==> src/rtl/mult_div_unit.sv <==
// Iterative signed multiply (radix-2 Booth) / divide (restoring, on magnitudes) unit.
// One iteration per cycle, WIDTH iterations per operation; results appear with a done pulse.
module mult_div_unit #(
    parameter int WIDTH = 32
) (
    input  logic             clk,
    input  logic             reset,
    input  logic             start,
    input  logic             op,
    input  logic [WIDTH-1:0] a,
    input  logic [WIDTH-1:0] b,
    output logic [WIDTH-1:0] hi,
    output logic [WIDTH-1:0] lo,
    output logic             busy,
    output logic             done,
    output logic             div0
);
    localparam int CW = $clog2(WIDTH);

    typedef enum logic [1:0] {StIdle, StMult, StDiv, StFinish} state_e;

    state_e           r_state;
    state_e           w_state_n;
    logic [CW-1:0]    r_cnt;
    logic [WIDTH:0]   r_acc;
    logic [WIDTH-1:0] r_q;
    logic [WIDTH-1:0] r_m;
    logic             r_qm1;
    logic             r_neg_q;
    logic             r_neg_r;
    logic [WIDTH-1:0] r_hi;
    logic [WIDTH-1:0] r_lo;
    logic             r_done;
    logic             r_div0;

    logic             w_accept;
    logic             w_div_zero;
    logic             w_launch;
    logic             w_iter;
    logic             w_last;
    logic [WIDTH-1:0] w_abs_a;
    logic [WIDTH-1:0] w_abs_b;
    logic [WIDTH:0]   w_m_ext;
    logic [WIDTH:0]   w_booth;
    logic [WIDTH:0]   w_trial;
    logic [WIDTH:0]   w_acc_n;
    logic [WIDTH-1:0] w_q_n;
    logic             w_qm1_n;
    logic [WIDTH-1:0] w_quo;
    logic [WIDTH-1:0] w_rem;

    // FINISH accepts a new start exactly like IDLE.
    assign w_accept   = ((r_state == StIdle) || (r_state == StFinish)) && start;
    assign w_div_zero = w_accept && op && (b == '0);
    assign w_launch   = w_accept && !w_div_zero;
    assign w_iter     = (r_state == StMult) || (r_state == StDiv);
    assign w_last     = (r_cnt == CW'(WIDTH - 1));

    assign w_abs_a = a[WIDTH-1] ? -a : a;
    assign w_abs_b = b[WIDTH-1] ? -b : b;
    assign w_m_ext = {r_m[WIDTH-1], r_m};

    always_ff @(posedge clk) begin
        if (reset) begin
            r_state <= StIdle;
        end else begin
            r_state <= w_state_n;
        end
    end

    always_comb begin
        w_state_n = r_state;
        case (r_state)
            StIdle, StFinish: begin
                w_state_n = StIdle;
                if (w_launch) begin
                    w_state_n = op ? StDiv : StMult;
                end
            end
            StMult, StDiv: begin
                if (w_last) begin
                    w_state_n = StFinish;
                end
            end
            default: w_state_n = StIdle;
        endcase
    end

    // One iteration of either algorithm; the divider reuses r_acc as the partial remainder
    // and r_q as the dividend/quotient shift register.
    always_comb begin
        w_booth = r_acc;
        case ({r_q[0], r_qm1})
            2'b01:   w_booth = r_acc + w_m_ext;
            2'b10:   w_booth = r_acc - w_m_ext;
            default: w_booth = r_acc;
        endcase
        w_trial = {r_acc[WIDTH-1:0], r_q[WIDTH-1]} - {1'b0, r_m};
        if (r_state == StDiv) begin
            w_qm1_n = 1'b0;
            if (!w_trial[WIDTH]) begin
                w_acc_n = w_trial;
                w_q_n   = {r_q[WIDTH-2:0], 1'b1};
            end else begin
                w_acc_n = {r_acc[WIDTH-1:0], r_q[WIDTH-1]};
                w_q_n   = {r_q[WIDTH-2:0], 1'b0};
            end
        end else begin
            w_acc_n = {w_booth[WIDTH], w_booth[WIDTH:1]};
            w_q_n   = {w_booth[0], r_q[WIDTH-1:1]};
            w_qm1_n = r_q[0];
        end
    end

    assign w_quo = r_neg_q ? -w_q_n : w_q_n;
    assign w_rem = r_neg_r ? -w_acc_n[WIDTH-1:0] : w_acc_n[WIDTH-1:0];

    always_ff @(posedge clk) begin
        if (reset) begin
            r_cnt   <= '0;
            r_acc   <= '0;
            r_q     <= '0;
            r_m     <= '0;
            r_qm1   <= 1'b0;
            r_neg_q <= 1'b0;
            r_neg_r <= 1'b0;
            r_hi    <= '0;
            r_lo    <= '0;
            r_done  <= 1'b0;
            r_div0  <= 1'b0;
        end else begin
            r_done <= 1'b0;
            r_div0 <= 1'b0;
            if (w_launch) begin
                r_cnt   <= '0;
                r_acc   <= '0;
                r_qm1   <= 1'b0;
                r_q     <= op ? w_abs_a : a;
                r_m     <= op ? w_abs_b : b;
                r_neg_q <= a[WIDTH-1] ^ b[WIDTH-1];
                r_neg_r <= a[WIDTH-1];
            end else if (w_iter) begin
                r_cnt <= r_cnt + 1'b1;
                r_acc <= w_acc_n;
                r_q   <= w_q_n;
                r_qm1 <= w_qm1_n;
                if (w_last) begin
                    r_done <= 1'b1;
                    if (r_state == StDiv) begin
                        r_hi <= w_rem;
                        r_lo <= w_quo;
                    end else begin
                        r_hi <= w_acc_n[WIDTH-1:0];
                        r_lo <= w_q_n;
                    end
                end
            end
            if (w_div_zero) begin
                r_done <= 1'b1;
                r_div0 <= 1'b1;
            end
        end
    end

    assign hi   = r_hi;
    assign lo   = r_lo;
    assign busy = w_iter;
    assign done = r_done;
    assign div0 = r_div0;

endmodule

==> config.mk <==
export PLATFORM = ihp-sg13g2
export DESIGN_NAME = mult_div_unit
export DESIGN_NICKNAME = d
export VERILOG_FILES = /design/src/rtl/mult_div_unit.sv
export SDC_FILE = /design/constraint.sdc
export NUM_CORES = 1
export LEC_CHECK = 0
export BUFFER_PORTS_ARGS = -buffer_cell sg13g2_buf_2
export CAP_MARGIN = 20
export CORE_MARGIN = 25
export CORE_UTILIZATION = 50
export CTS_CLUSTER_DIAMETER = 30
export DETAILED_ROUTE_END_ITERATION = 10
export PLACE_DENSITY = 0.73
export SLEW_MARGIN = 5
export SYNTH_ARGS = -nofsm -noshare
export SYNTH_HDL_FRONTEND = slang
export SYNTH_SLANG_ARGS = --single-unit
==> constraint.sdc <==
create_clock -name clk -period 5 [get_ports clk]
set_clock_uncertainty 0.05 [all_clocks]
set_input_delay 0.5 -clock clk [delete_from_list [all_inputs] [get_ports clk]]
set_output_delay 0.5 -clock clk [all_outputs]
set_load 0.01 [all_outputs]
==> summary.txt, run 1 <==
Outcome
  • Status: finished with violations
  • Failing checks: fanout limit

Synthesis
  • Post-synth top area share: 23.41%
  • Mapped Area: 36200 sq um
  • Cell accounting for the most synthesized area: dfrbpq_1
  • Register area share after synthesis: a little under a quarter
  • Syn_area_per_cell: 11.93 sq um
  • Top cells by area, synth: dfrbpq_1 23%, nand2_1 7.7%, a21oi_1 7.6%
  • Main synth FF type: dfrbpq_1
  • Cells after synthesis: 3034
  • Seq cells post-synth: 173
  • Synth warnings: 1
  • Yosys cell types: 42

Clock network
  • Clock latency on the worst-skew pair: 0.39 ns
  • Root Buffer: buf_8
  • H-tree depth: 5
  • Cts hold-fix bufs: 0
  • TritonCTS clock tree: built
  • Maximum root-to-sink buffer count: 3
  • CTS Buf Count: 49
  • CTS resizes: 0
  • Worst-path clk slew: 0.03 ns
  • Clock sinks: about 170
  • Postcts setup bufs: 0

Cells and area
  • Most common cell after layout, fill and taps aside: nand2_1
  • Post-layout util: 54.57%
  • Share of cells above drive strength 1: 6.909%
  • Most frequent cells in the layout: 383 x nand2_1, 361 x nor2_1, 303 x a21oi_1
  • Filler instances: ~4300
  • Number of diodes: 0
  • Nets: around 3400
  • Design Area, Final: 38750 sq um
  • P&R area growth vs syn: 7.026%

Timing
  • Max-slew violation count: 0
  • Max-fanout violation count: 1
  • Rel. slew slack: 74.46%
  • Max Clock Freq: roughly 220 MHz
  • Final hold vios: 0
  • Final TNS setup: 0 ns
  • Final setup vio count: 0
  • Tightest Pin Transition: 0.6403 ns
  • Slack of the critical path: 0.3566 ns
  • RSZ-0062 raised after global routing: false
  • Crit path time final: between 4 and 5 ns
  • Final Cycle Share: 92.87%

Power
  • Int Pwr: roughly 0.0035 W
  • Sw Ratio: 32.12%
  • Comb pwr share: 33.1%
  • Flop pwr share: a little under 40%
  • Peak VDD IR: 0.009234 V
  • Net switching power: 0.001678 W
  • Pwr dens: 134.8 nW/um^2
  • Leakage: between 2000 and 2500 nW
  • Clock power share: between 20% and 30%

Placed design
  • Placed Instance Area: 37170 sq um
  • DPL Wire Length: 74.37 mm
  • Dpl ws: 0.2678 ns
  • I/O Buffers: 134
  • GP Congestion: 0.5408

Worst setup path
  • Crit-path cells: or4_1 > or4_1 > a221oi_1 > nor2_1 > or4_1 > a21oi_1 > a21oi_1 > mux2_1 > nor4_1 > xnor2_1 > mux2_1 > and4_1 > nand4_1 > buf_2 > or3_1 > a221oi_1 > a21oi_2 > xor2_1 > a221oi_1 > buf_2 > nor2_1
  • WP data arrival: 4.86 ns
  • Crit start category: register
  • Setup CP Type: register to register
  • Worst EP required: approximately 5.2 ns
  • Buf+Inv Stages, Crit Path: 2
  • Cell family with most CP delay: simple AND/OR/NAND/NOR gates
  • Crit-path slowest cell: a221oi_1
  • Endpoint class of the critical path: register
  • Slowest stage delay, CP: 0.48 ns
  • Crit Path Max Fanout: 8

Global route
  • Largest net degree at the start of global routing: 17
  • Vias in the first global route: 20570
  • GRT overflow: 0
  • Initial antenna violation count: 0
  • Overall routing resource usage: 11.40%
  • First-pass GRT wire length: between 100 and 150 mm

Routing
  • Final routed DRC violation total: 0
  • Initial DRC count: about 1800
  • Number of routed nets with antenna violations: 0
  • Routed Wire Length: 91.04 mm
  • Vias: 22080
  • Detailed-router iteration count before antenna repair: 5
  • Vias/cell: 6.633
  • Routed len/inst: 27.35 microns

Die
  • Row cnt: 70
  • CORE AREA: 71000 sq um
  • Die Area: 101800 sq um
  • Initial core utilization: between 50% and 60%
  • IO Pins: 135
  • Well Taps: 0
  • Die X: 319.1 microns
  • Die Y: 319.1 microns

Flow run
  • Max Cap Viol: 0

Min path
  • HP Class: register to register
## worst paths after layout
| check | start | to | slack (ns) | cells after the start |
|---|---|---|---|---|
| worst max-delay path | r_m[1] | hi[30] | 0.36 | 21 |
| worst min-delay path | hi[0] | hi[0] | 0.24 | 2 |
| worst max register to register | r_m[1] | hi[30] | 0.36 | 21 |
| worst min register to register | hi[0] | hi[0] | 0.24 | 2 |
## routing by layer
layer	global-route usage (%)	wire, microns	up-vias
Metal5	0.03009	246	-
Metal4	0.6929	7063	24
Metal1	-	-	10790
Metal2	28.41	44360	10110
Metal3	17.60	39380	1153
## stage by stage
step / std cells / power [W] / hold slack, ns
floorplan: 3206 / 0.003407 / 0.2273
global placement: 3267 / 0.003677 / 0.2342
detailed placement: 3267 / 0.003725 / 0.2413
CTS: 3329 / 0.005195 / 0.2232
global route: 3329 / 0.005469 / 0.2226
finish: 3329 / 0.005225 / 0.2450
## logic make-up after synthesis
| logic type | share of synthesized area [%] |
|---|---|
| AO/OA/AOI/OAI | 20.00 |
| XOR/XNOR | 9.743 |
| buffers and inverters | 11.88 |
| flip-flops | 23.41 |
| multiplexers | 1.559 |
| other | 0.02005 |
| AND/OR/NAND/NOR | 33.38 |
## power groups by stage
stage | Combinational (W) | Sequential, W | Clock (W)
5_1_grt | 0.00189 | 0.00204 | 0.00154
6_report | 0.00173 | 0.00203 | 0.00147
3_3_place_gp | 0.00163 | 0.00204 | 0
4_1_cts | 0.00169 | 0.00203 | 0.00148
3_5_place_dp | 0.00168 | 0.00204 | 0
2_1_floorplan | 0.00142 | 0.00198 | 0
## final cells by class
cell class / instances / area (sq um) / share of cell area, %
sequential: 173 / 8475 / 21.87
multi-input combinational: 2378 / 23420 / 60.44
clock buffer: 49 / 1504 / 3.882
tie: 173 / 1256 / 3.240
clock inverter: 13 / 70.76 / 0.1826
inverter: 100 / 547.9 / 1.414
timing repair buffer: 443 / 3473 / 8.963
## state kept, by name, summed over array words and instances (netlist names), 2 cells and up
register / count
r_state: 2
r_cnt: 5
r_acc: 33
r_m: 32
hi: 32
lo: 32
r_q: 32
## worst register-to-register path, stage by stage (launching register included)
cell and delay, ns:
dfrbpq_1 0.26, or4_1 0.35, or4_1 0.34, a221oi_1 0.48, nor2_1 0.22, or4_1 0.25
a21oi_1 0.13, a21oi_1 0.12, mux2_1 0.16, nor4_1 0.23, xnor2_1 0.23, mux2_1 0.22
and4_1 0.19, nand4_1 0.17, buf_2 0.13, or3_1 0.17, a221oi_1 0.21, a21oi_2 0.13
xor2_1 0.12, a221oi_1 0.19, buf_2 0.13, nor2_1 0.03
## synthesized netlist by cell type, types with 28 or more instances
cell type / number
o21ai_1: 266
buf_8: 28
a21oi_1: 303
mux2_1: 29
a221oi_1: 71
nand4_1: 49
buf_2: 81
dfrbpq_1: 173
xnor2_1: 166
buf_4: 36
inv_1: 98
a21o_1: 41
a22oi_1: 42
xor2_1: 77
nand2b_1: 72
buf_1: 234
nand3_1: 100
nor4_1: 41
nand2_1: 383
nor2b_1: 55
nor3_1: 87
and2_1: 58
nor2_1: 361
Power figures use the tool's default switching activity.
==> inputs of run 2 (changes only) <==
--- a/config.mk
+++ b/config.mk
@@ -5,13 +5,14 @@
 export SDC_FILE = /design/constraint.sdc
 export NUM_CORES = 1
 export LEC_CHECK = 0
+export ABC_AREA = 1
 export BUFFER_PORTS_ARGS = -buffer_cell sg13g2_buf_2
 export CAP_MARGIN = 20
 export CORE_MARGIN = 25
 export CORE_UTILIZATION = 50
 export CTS_CLUSTER_DIAMETER = 30
 export DETAILED_ROUTE_END_ITERATION = 10
-export PLACE_DENSITY = 0.73
+export PLACE_DENSITY = 0.74
 export SLEW_MARGIN = 5
 export SYNTH_ARGS = -nofsm -noshare
 export SYNTH_HDL_FRONTEND = slang
==> summary.txt, run 2 <==
Routing
  • Detailed-router iteration count before antenna repair: 5
  • Vias/cell: 5.993
  • Routed Wire Length: about 63 mm
  • Number of routed nets with antenna violations: 0
  • Vias: 15640
  • Final routed DRC violation total: 0
  • Routed len/inst: 24.18 microns
  • Initial DRC count: around 1100

Power
  • Int Pwr: 0.003418 W
  • Clock power share: 30.2%
  • Sw Ratio: 28.71%
  • Peak VDD IR: 0.01258 V
  • Flop pwr share: 42.7%
  • Net switching power: 0.001377 W
  • Tot Pwr: roughly 0.0048 W
  • Pwr dens: 157.8 nW/um^2
  • Leakage: 1505 nW
  • Comb pwr share: 27.1%

Cells and area
  • Share of cells above drive strength 1: between 10% and 20%
  • Most frequent cells in the layout: 335 x a21oi_1, 276 x nand2_1, 268 x o21ai_1
  • Nets: 2666
  • Design Area, Final: 30400 sq um
  • Post-layout util: 58.31%
  • P&R area growth vs syn: 14.34%
  • Most common cell after layout, fill and taps aside: a21oi_1
  • Number of diodes: 0
  • Max reg flops: 33
  • Register area: 8482 sq um
  • Area occupied by multi-input gates: 15090 sq um
  • Top reg by flops: r_acc
  • Filler instances: 2935

Timing
  • Crit path time final: 4.760 ns
  • Max Clock Freq: 210.1 MHz
  • Final TNS setup: 0 ns
  • Rel. slew slack: 83.50%
  • Final Cycle Share: between 90% and 100%
  • Max-fanout violation count: 1
  • Max-slew violation count: 0
  • Tightest Pin Transition: 0.4137 ns
  • RSZ-0062 raised after global routing: true
  • Final setup vio count: 0
  • Final hold vios: 0

Synthesis
  • Mux contribution to synthesized area: 0%
  • Yosys cell types: 36
  • Register area share after synthesis: 31.87%
  • Simple-gate share of the synthesized area: 26.66%
  • Largest family of logic cells by synthesized area: simple AND/OR/NAND/NOR gates
  • Most common cell in the synthesized netlist: a21oi_1
  • Syn_area_per_cell: 12.01 sq um
  • Seq cells post-synth: around 170
  • Cell accounting for the most synthesized area: dfrbpq_1
  • Post-synth top area share: 31.87%
  • Main synth FF type: dfrbpq_1
  • Xor/xnor cell area share of the yosys netlist: 7.533%
  • Mapped Area: 26590 sq um
  • Cells after synthesis: approximately 2200
  • Compound-gate portion of the synthesized area: 22.28%
  • Synth warnings: 1
  • Top cells by area, synth: dfrbpq_1 32%, a21oi_1 12%, o21ai_1 9.1%
  • Synth cell count leaders: 339 x a21oi_1, 282 x nand2_1, 268 x o21ai_1

Flow run
  • Max Cap Viol: 0

Global route
  • Vias in the first global route: approximately 15000
  • Initial antenna violation count: 0
  • First-pass GRT wire length: 95.92 mm
  • GRT overflow: 0
  • Largest net degree at the start of global routing: 17
  • Overall routing resource usage: 10.24%

Die
  • Initial core utilization: 50.99%
  • Row cnt: 60
  • Well Taps: 0
  • CORE AREA: 52150 sq um
  • Die Y: 280.6 microns
  • Die X: 280.6 microns
  • Die Area: 78740 sq um
  • IO Pins: around 140

Placed design
  • DPL Wire Length: 50.59 mm
  • Placed Instance Area: 28360 sq um
  • I/O Buffers: 134
  • GP Congestion: 0.5486

Worst setup path
  • Crit start category: register
  • Setup CP Type: register to register
  • Crit path top cell by count: nand2_2
  • Crit-path slowest cell: nor3_2
  • Crit Path Max Fanout: 6
  • Worst EP required: 5.19 ns
  • WP data arrival: ~5.0 ns
  • Endpoint class of the critical path: register
  • Slowest stage delay, CP: 0.24 ns

Clock network
  • Clock latency on the worst-skew pair: 0.37 ns
  • Clock sinks: 173
  • Maximum root-to-sink buffer count: 3
  • Cts hold-fix bufs: 0
  • Root Buffer: buf_8
  • TritonCTS clock tree: built
  • H-tree depth: 5
  • Worst-path clk slew: about 0.03 ns
  • CTS Buf Count: 49

Outcome
  • Status: finished with violations
  • Failing checks: fanout limit

Min path
  • HP Class: register to register
## run 2: cell count changes in the layout (fill, tap and decap cells not counted), moves of 36 or more
cell / previous run / this run
a221oi_1: 71 / 8
and2_1: 58 / 22
buf_1: 301 / 195
inv_1: 111 / 217
nand2_1: 383 / 276
nand4_1: 49 / 8
nor2_1: 361 / 255
nor3_1: 87 / 28
nor4_1: 41 / 4
xnor2_1: 166 / 102
xor2_1: 77 / 36
## run 2: power by group through the flow
stage | registers [W] | clock network, W | logic [W]
6_report | 0.00205 | 0.00145 | 0.00130
3_3_place_gp | 0.00206 | 0 | 0.00119
2_1_floorplan | 0.00202 | 0 | 0.00103
4_1_cts | 0.00204 | 0.00146 | 0.00123
3_5_place_dp | 0.00206 | 0 | 0.00122
5_1_grt | 0.00205 | 0.00153 | 0.00144
## run 2: path summary, 6_finish.rpt
check / from / endpoint / slack, ns / depth (start not counted)
worst max-delay path: r_acc[0] / hi[31] / 0.24 / 48
worst min-delay path: r_cnt[3] / r_cnt[3] / 0.24 / 2
worst max register to register: r_acc[0] / hi[31] / 0.24 / 48
worst min register to register: r_cnt[3] / r_cnt[3] / 0.24 / 2
## run 2: cell families (layout without fill, tap and decap cells)
logic type,after synthesis,in the layout
AOI/OAI and AO/OA,639,639
buffers and inverters,398,621
DFF,173,173
other,1,173
and+or+nand+nor,865,865
xor gates and xnor gates,138,138
## run 2: timing repair
item | in CTS | in global routing
setup buffers | 0 | 52
resized for setup | 0 | 24
endpoints found under the setup margin | 0 | 16
## run 2: critical path: cells and delay by family (launching register included)
family | cells | cell delay [ns]
DFF | 1 | 0.23
and+or+nand+nor | 43 | 3.90
AOI/OAI and AO/OA | 2 | 0.15
buffers and inverters | 3 | 0.26
## run 2: final cells by class
| class | instances | share of cell area, % |
|---|---|---|
| Clock buffer | 49 | 4.947 |
| Clock inverter | 13 | 0.2327 |
| Inverter | 223 | 4.225 |
| Multi-Input combinational cell | 1642 | 49.63 |
| Sequential cell | 173 | 27.90 |
| Tie cell | 173 | 4.130 |
| Timing Repair Buffer | 336 | 8.934 |
## run 2: stage by stage
| stage | instances | setup slack (ns) | hold WS, ns |
|---|---|---|---|
| global route | 2609 | -0.07275 | 0.2346 |
| detailed placement | 2495 | 0.1360 | 0.2374 |
| CTS | 2557 | 0.1994 | 0.2256 |
| finish | 2609 | 0.2403 | 0.2449 |
| global placement | 2495 | 0.1893 | 0.2315 |
| floorplan | 2386 | 0.9165 | 0.2201 |
## run 2: per-layer routing
layer	GRT usage [%]	wire, microns	part of all wire, %	vias to the layer above
Metal1	-	-	-	7947
Metal2	24.68	30790	49	7060
Metal3	16.62	28160	45	630
Metal4	0.5216	4140	6.6	0
Metal5	0	0	0	-
==> inputs of run 3 (changes only) <==
--- a/config.mk
+++ b/config.mk
@@ -12,7 +12,7 @@
 export CORE_UTILIZATION = 50
 export CTS_CLUSTER_DIAMETER = 30
 export DETAILED_ROUTE_END_ITERATION = 10
-export PLACE_DENSITY = 0.74
+export PLACE_DENSITY = 0.79
 export SLEW_MARGIN = 5
 export SYNTH_ARGS = -nofsm -noshare
 export SYNTH_HDL_FRONTEND = slang
==> constraint.sdc (replaced) <==
create_clock -name clk -period 5 [get_ports clk]
set_clock_uncertainty 0.05 [all_clocks]
set_input_delay 0.25 -clock clk [delete_from_list [all_inputs] [get_ports clk]]
set_output_delay 0.25 -clock clk [all_outputs]
set_load 0.01 [all_outputs]
==> summary.txt, run 3 (synthesis gave the netlist of run 2 again) <==
Power
  • Net switching power: around 0.0014 W
  • Flop pwr share: between 40% and 50%
  • Pwr dens: roughly 160 nW/um^2
  • Tot Pwr: slightly below 0.005 W
  • Peak VDD IR: 0.009992 V
  • Comb pwr share: 27.0%
  • Int Pwr: 0.003414 W
  • Clock power share: 30.3%
  • Leakage: between 1500 and 2000 nW
  • Sw Ratio: 28.88%

Die
  • Initial core utilization: between 50% and 60%
  • Die X: about 280 microns
  • IO Pins: 135
  • Well Taps: 0
  • CORE AREA: 52150 sq um
  • Die Y: 280.6 microns
  • Die Area: 78740 sq um
  • Row cnt: 60

Routing
  • Top sig layer: Metal5
  • Wl on Metal2: 32.17 mm
  • Initial DRC count: 1050
  • Final routed DRC violation total: 0
  • Vias: 15760
  • Routed len/inst: 24.51 microns
  • Number of routed nets with antenna violations: 0
  • Detailed-router iteration count before antenna repair: 5
  • Vias/cell: just over 6
  • WL Metal3: 26.96 mm
  • Routed Wire Length: 63.79 mm
  • Metal4 routed WL: 4.647 mm

Global route
  • GRT overflow: 0
  • Vias in the first global route: around 15000
  • Largest net degree at the start of global routing: 17
  • Overall routing resource usage: roughly a tenth
  • Initial antenna violation count: 0
  • First-pass GRT wire length: 98.28 mm

Timing
  • Crit path time final: between 4 and 5 ns
  • Max Clock Freq: 210.0 MHz
  • Final hold slack: approximately 0.044 ns
  • Max-fanout violation count: 1
  • Rel. slew slack: 86.25%
  • Final hold vios: 0
  • Final setup vio count: 0
  • Tightest Pin Transition: 0.3448 ns
  • Final Cycle Share: 95.24%
  • Max-slew violation count: 0
  • RSZ-0062 raised after global routing: true
  • Slack of the critical path: 0.2381 ns

Placed design
  • I/O Buffers: 134
  • Placed Instance Area: approximately 28000 sq um
  • DPL Wire Length: just over 50 mm
  • GP Congestion: 0.5515
  • Dpl ws: 0.1187 ns

Worst setup path
  • Reg-to-Reg Start: r_acc[0]
  • Crit-path slowest cell: dfrbpq_2
  • Crit start category: register
  • Reg-to-reg endpoint: hi[30]
  • Worst EP required: 5.20 ns
  • Setup CP Type: register to register
  • Slowest stage delay, CP: 0.23 ns
  • Endpoint class of the critical path: register
  • WP data arrival: around 5.0 ns
  • R2r worst-path depth: 50
  • Crit Path Max Fanout: 4
  • R2r setup slk: ~0.24 ns
  • Crit path top cell by count: nand2_2

Clock network
  • Clock latency on the worst-skew pair: 0.37 ns
  • Clock sinks: 173
  • Root Buffer: buf_8
  • H-tree depth: 5
  • TritonCTS clock tree: built
  • CTS Buf Count: a little under 50
  • Worst-path clk slew: about 0.030 ns
  • Maximum root-to-sink buffer count: 3

Cells and area
  • Most frequent cells in the layout: 337 x a21oi_1, 279 x nand2_1, 268 x o21ai_1
  • Filler instances: just under 3000
  • Design Area, Final: 30370 sq um
  • Share of cells above drive strength 1: 11.18%
  • Nets: between 2000 and 3000
  • P&R area growth vs syn: 14.21%
  • Max reg flops: 33
  • Top reg by flops: r_acc
  • Number of diodes: 0
  • Most common cell after layout, fill and taps aside: a21oi_1

Min path
  • Min-delay src: reset
  • HP Class: primary input to register
  • Hold Path Sink: r_state[1]
  • Worst hold stages: 2

Flow run
  • Max Cap Viol: 0

Outcome
  • Status: finished with violations
  • Failing checks: fanout limit
## run 3: cell types whose count changed in the layout (fill, tap and decap cells not counted), moves of 2 or more
cell     before  now
buf_1       195  186
nand2_1     276  279
nor2_2       11   15
a21oi_1     335  337
buf_4         4    2
buf_2       137  141
nor2_1      255  251
a21oi_2      12   10
nand2_2      37   34
## run 3: per-layer routing
metal,vias up,GRT usage [%]
Metal1,7922,-
Metal3,693,16.14
Metal5,-,0
Metal4,8,0.5381
Metal2,7141,26.19
## run 3: worst max path at each step
stage | endpoint | from
2_1_floorplan | hi[29] | r_acc[0]
6_report | hi[30] | r_acc[0]
3_3_place_gp | r_m[7] | b[0]
5_1_grt | hi[30] | r_m[0]
3_5_place_dp | r_m[11] | b[0]
4_1_cts | hi[31] | r_m[0]
## run 3: area by class of cell
cell class	instances	area (sq um)	area share, %
Tie cell	173	1256	4.135
Clock buffer	49	1504	4.953
Multi-Input combinational cell	1642	15080	49.66
Inverter	223	1290	4.248
Timing Repair Buffer	330	2682	8.831
Sequential cell	173	8484	27.94
Clock inverter	13	70.76	0.2330
## run 3: worst max-delay path: cells and delay by family, from the launching register on
| kind | cells | cell delay [ns] |
|---|---|---|
| flops | 1 | 0.23 |
| compound gates | 2 | 0.14 |
| simple gates | 43 | 3.72 |
| buf+inv | 5 | 0.49 |
## run 3: per-stage QoR
step	instances	TNS (ns)	utilization, %
finish	2603	0	58.24
global route	2603	-0.3801	58.24
CTS	2563	0	57.45
detailed placement	2501	0	54.43
global placement	2501	0	54.43
floorplan	2386	0	-
## run 3: power groups by stage
stage / registers [W] / clock network, W / logic [W]
3_3_place_gp: 0.00206 / 0 / 0.00118
4_1_cts: 0.00205 / 0.00146 / 0.00123
2_1_floorplan: 0.00202 / 0 / 0.00103
5_1_grt: 0.00205 / 0.00153 / 0.00144
6_report: 0.00205 / 0.00146 / 0.00130
3_5_place_dp: 0.00206 / 0 / 0.00122
## run 3: what timing repair did
| action | 4_1_cts | 5_1_grt |
|---|---|---|
| hold buffers | 0 | 0 |
| gates resized for setup | 0 | 30 |
| setup endpoints to repair | 0 | 63 |
| setup buffers | 0 | 40 |
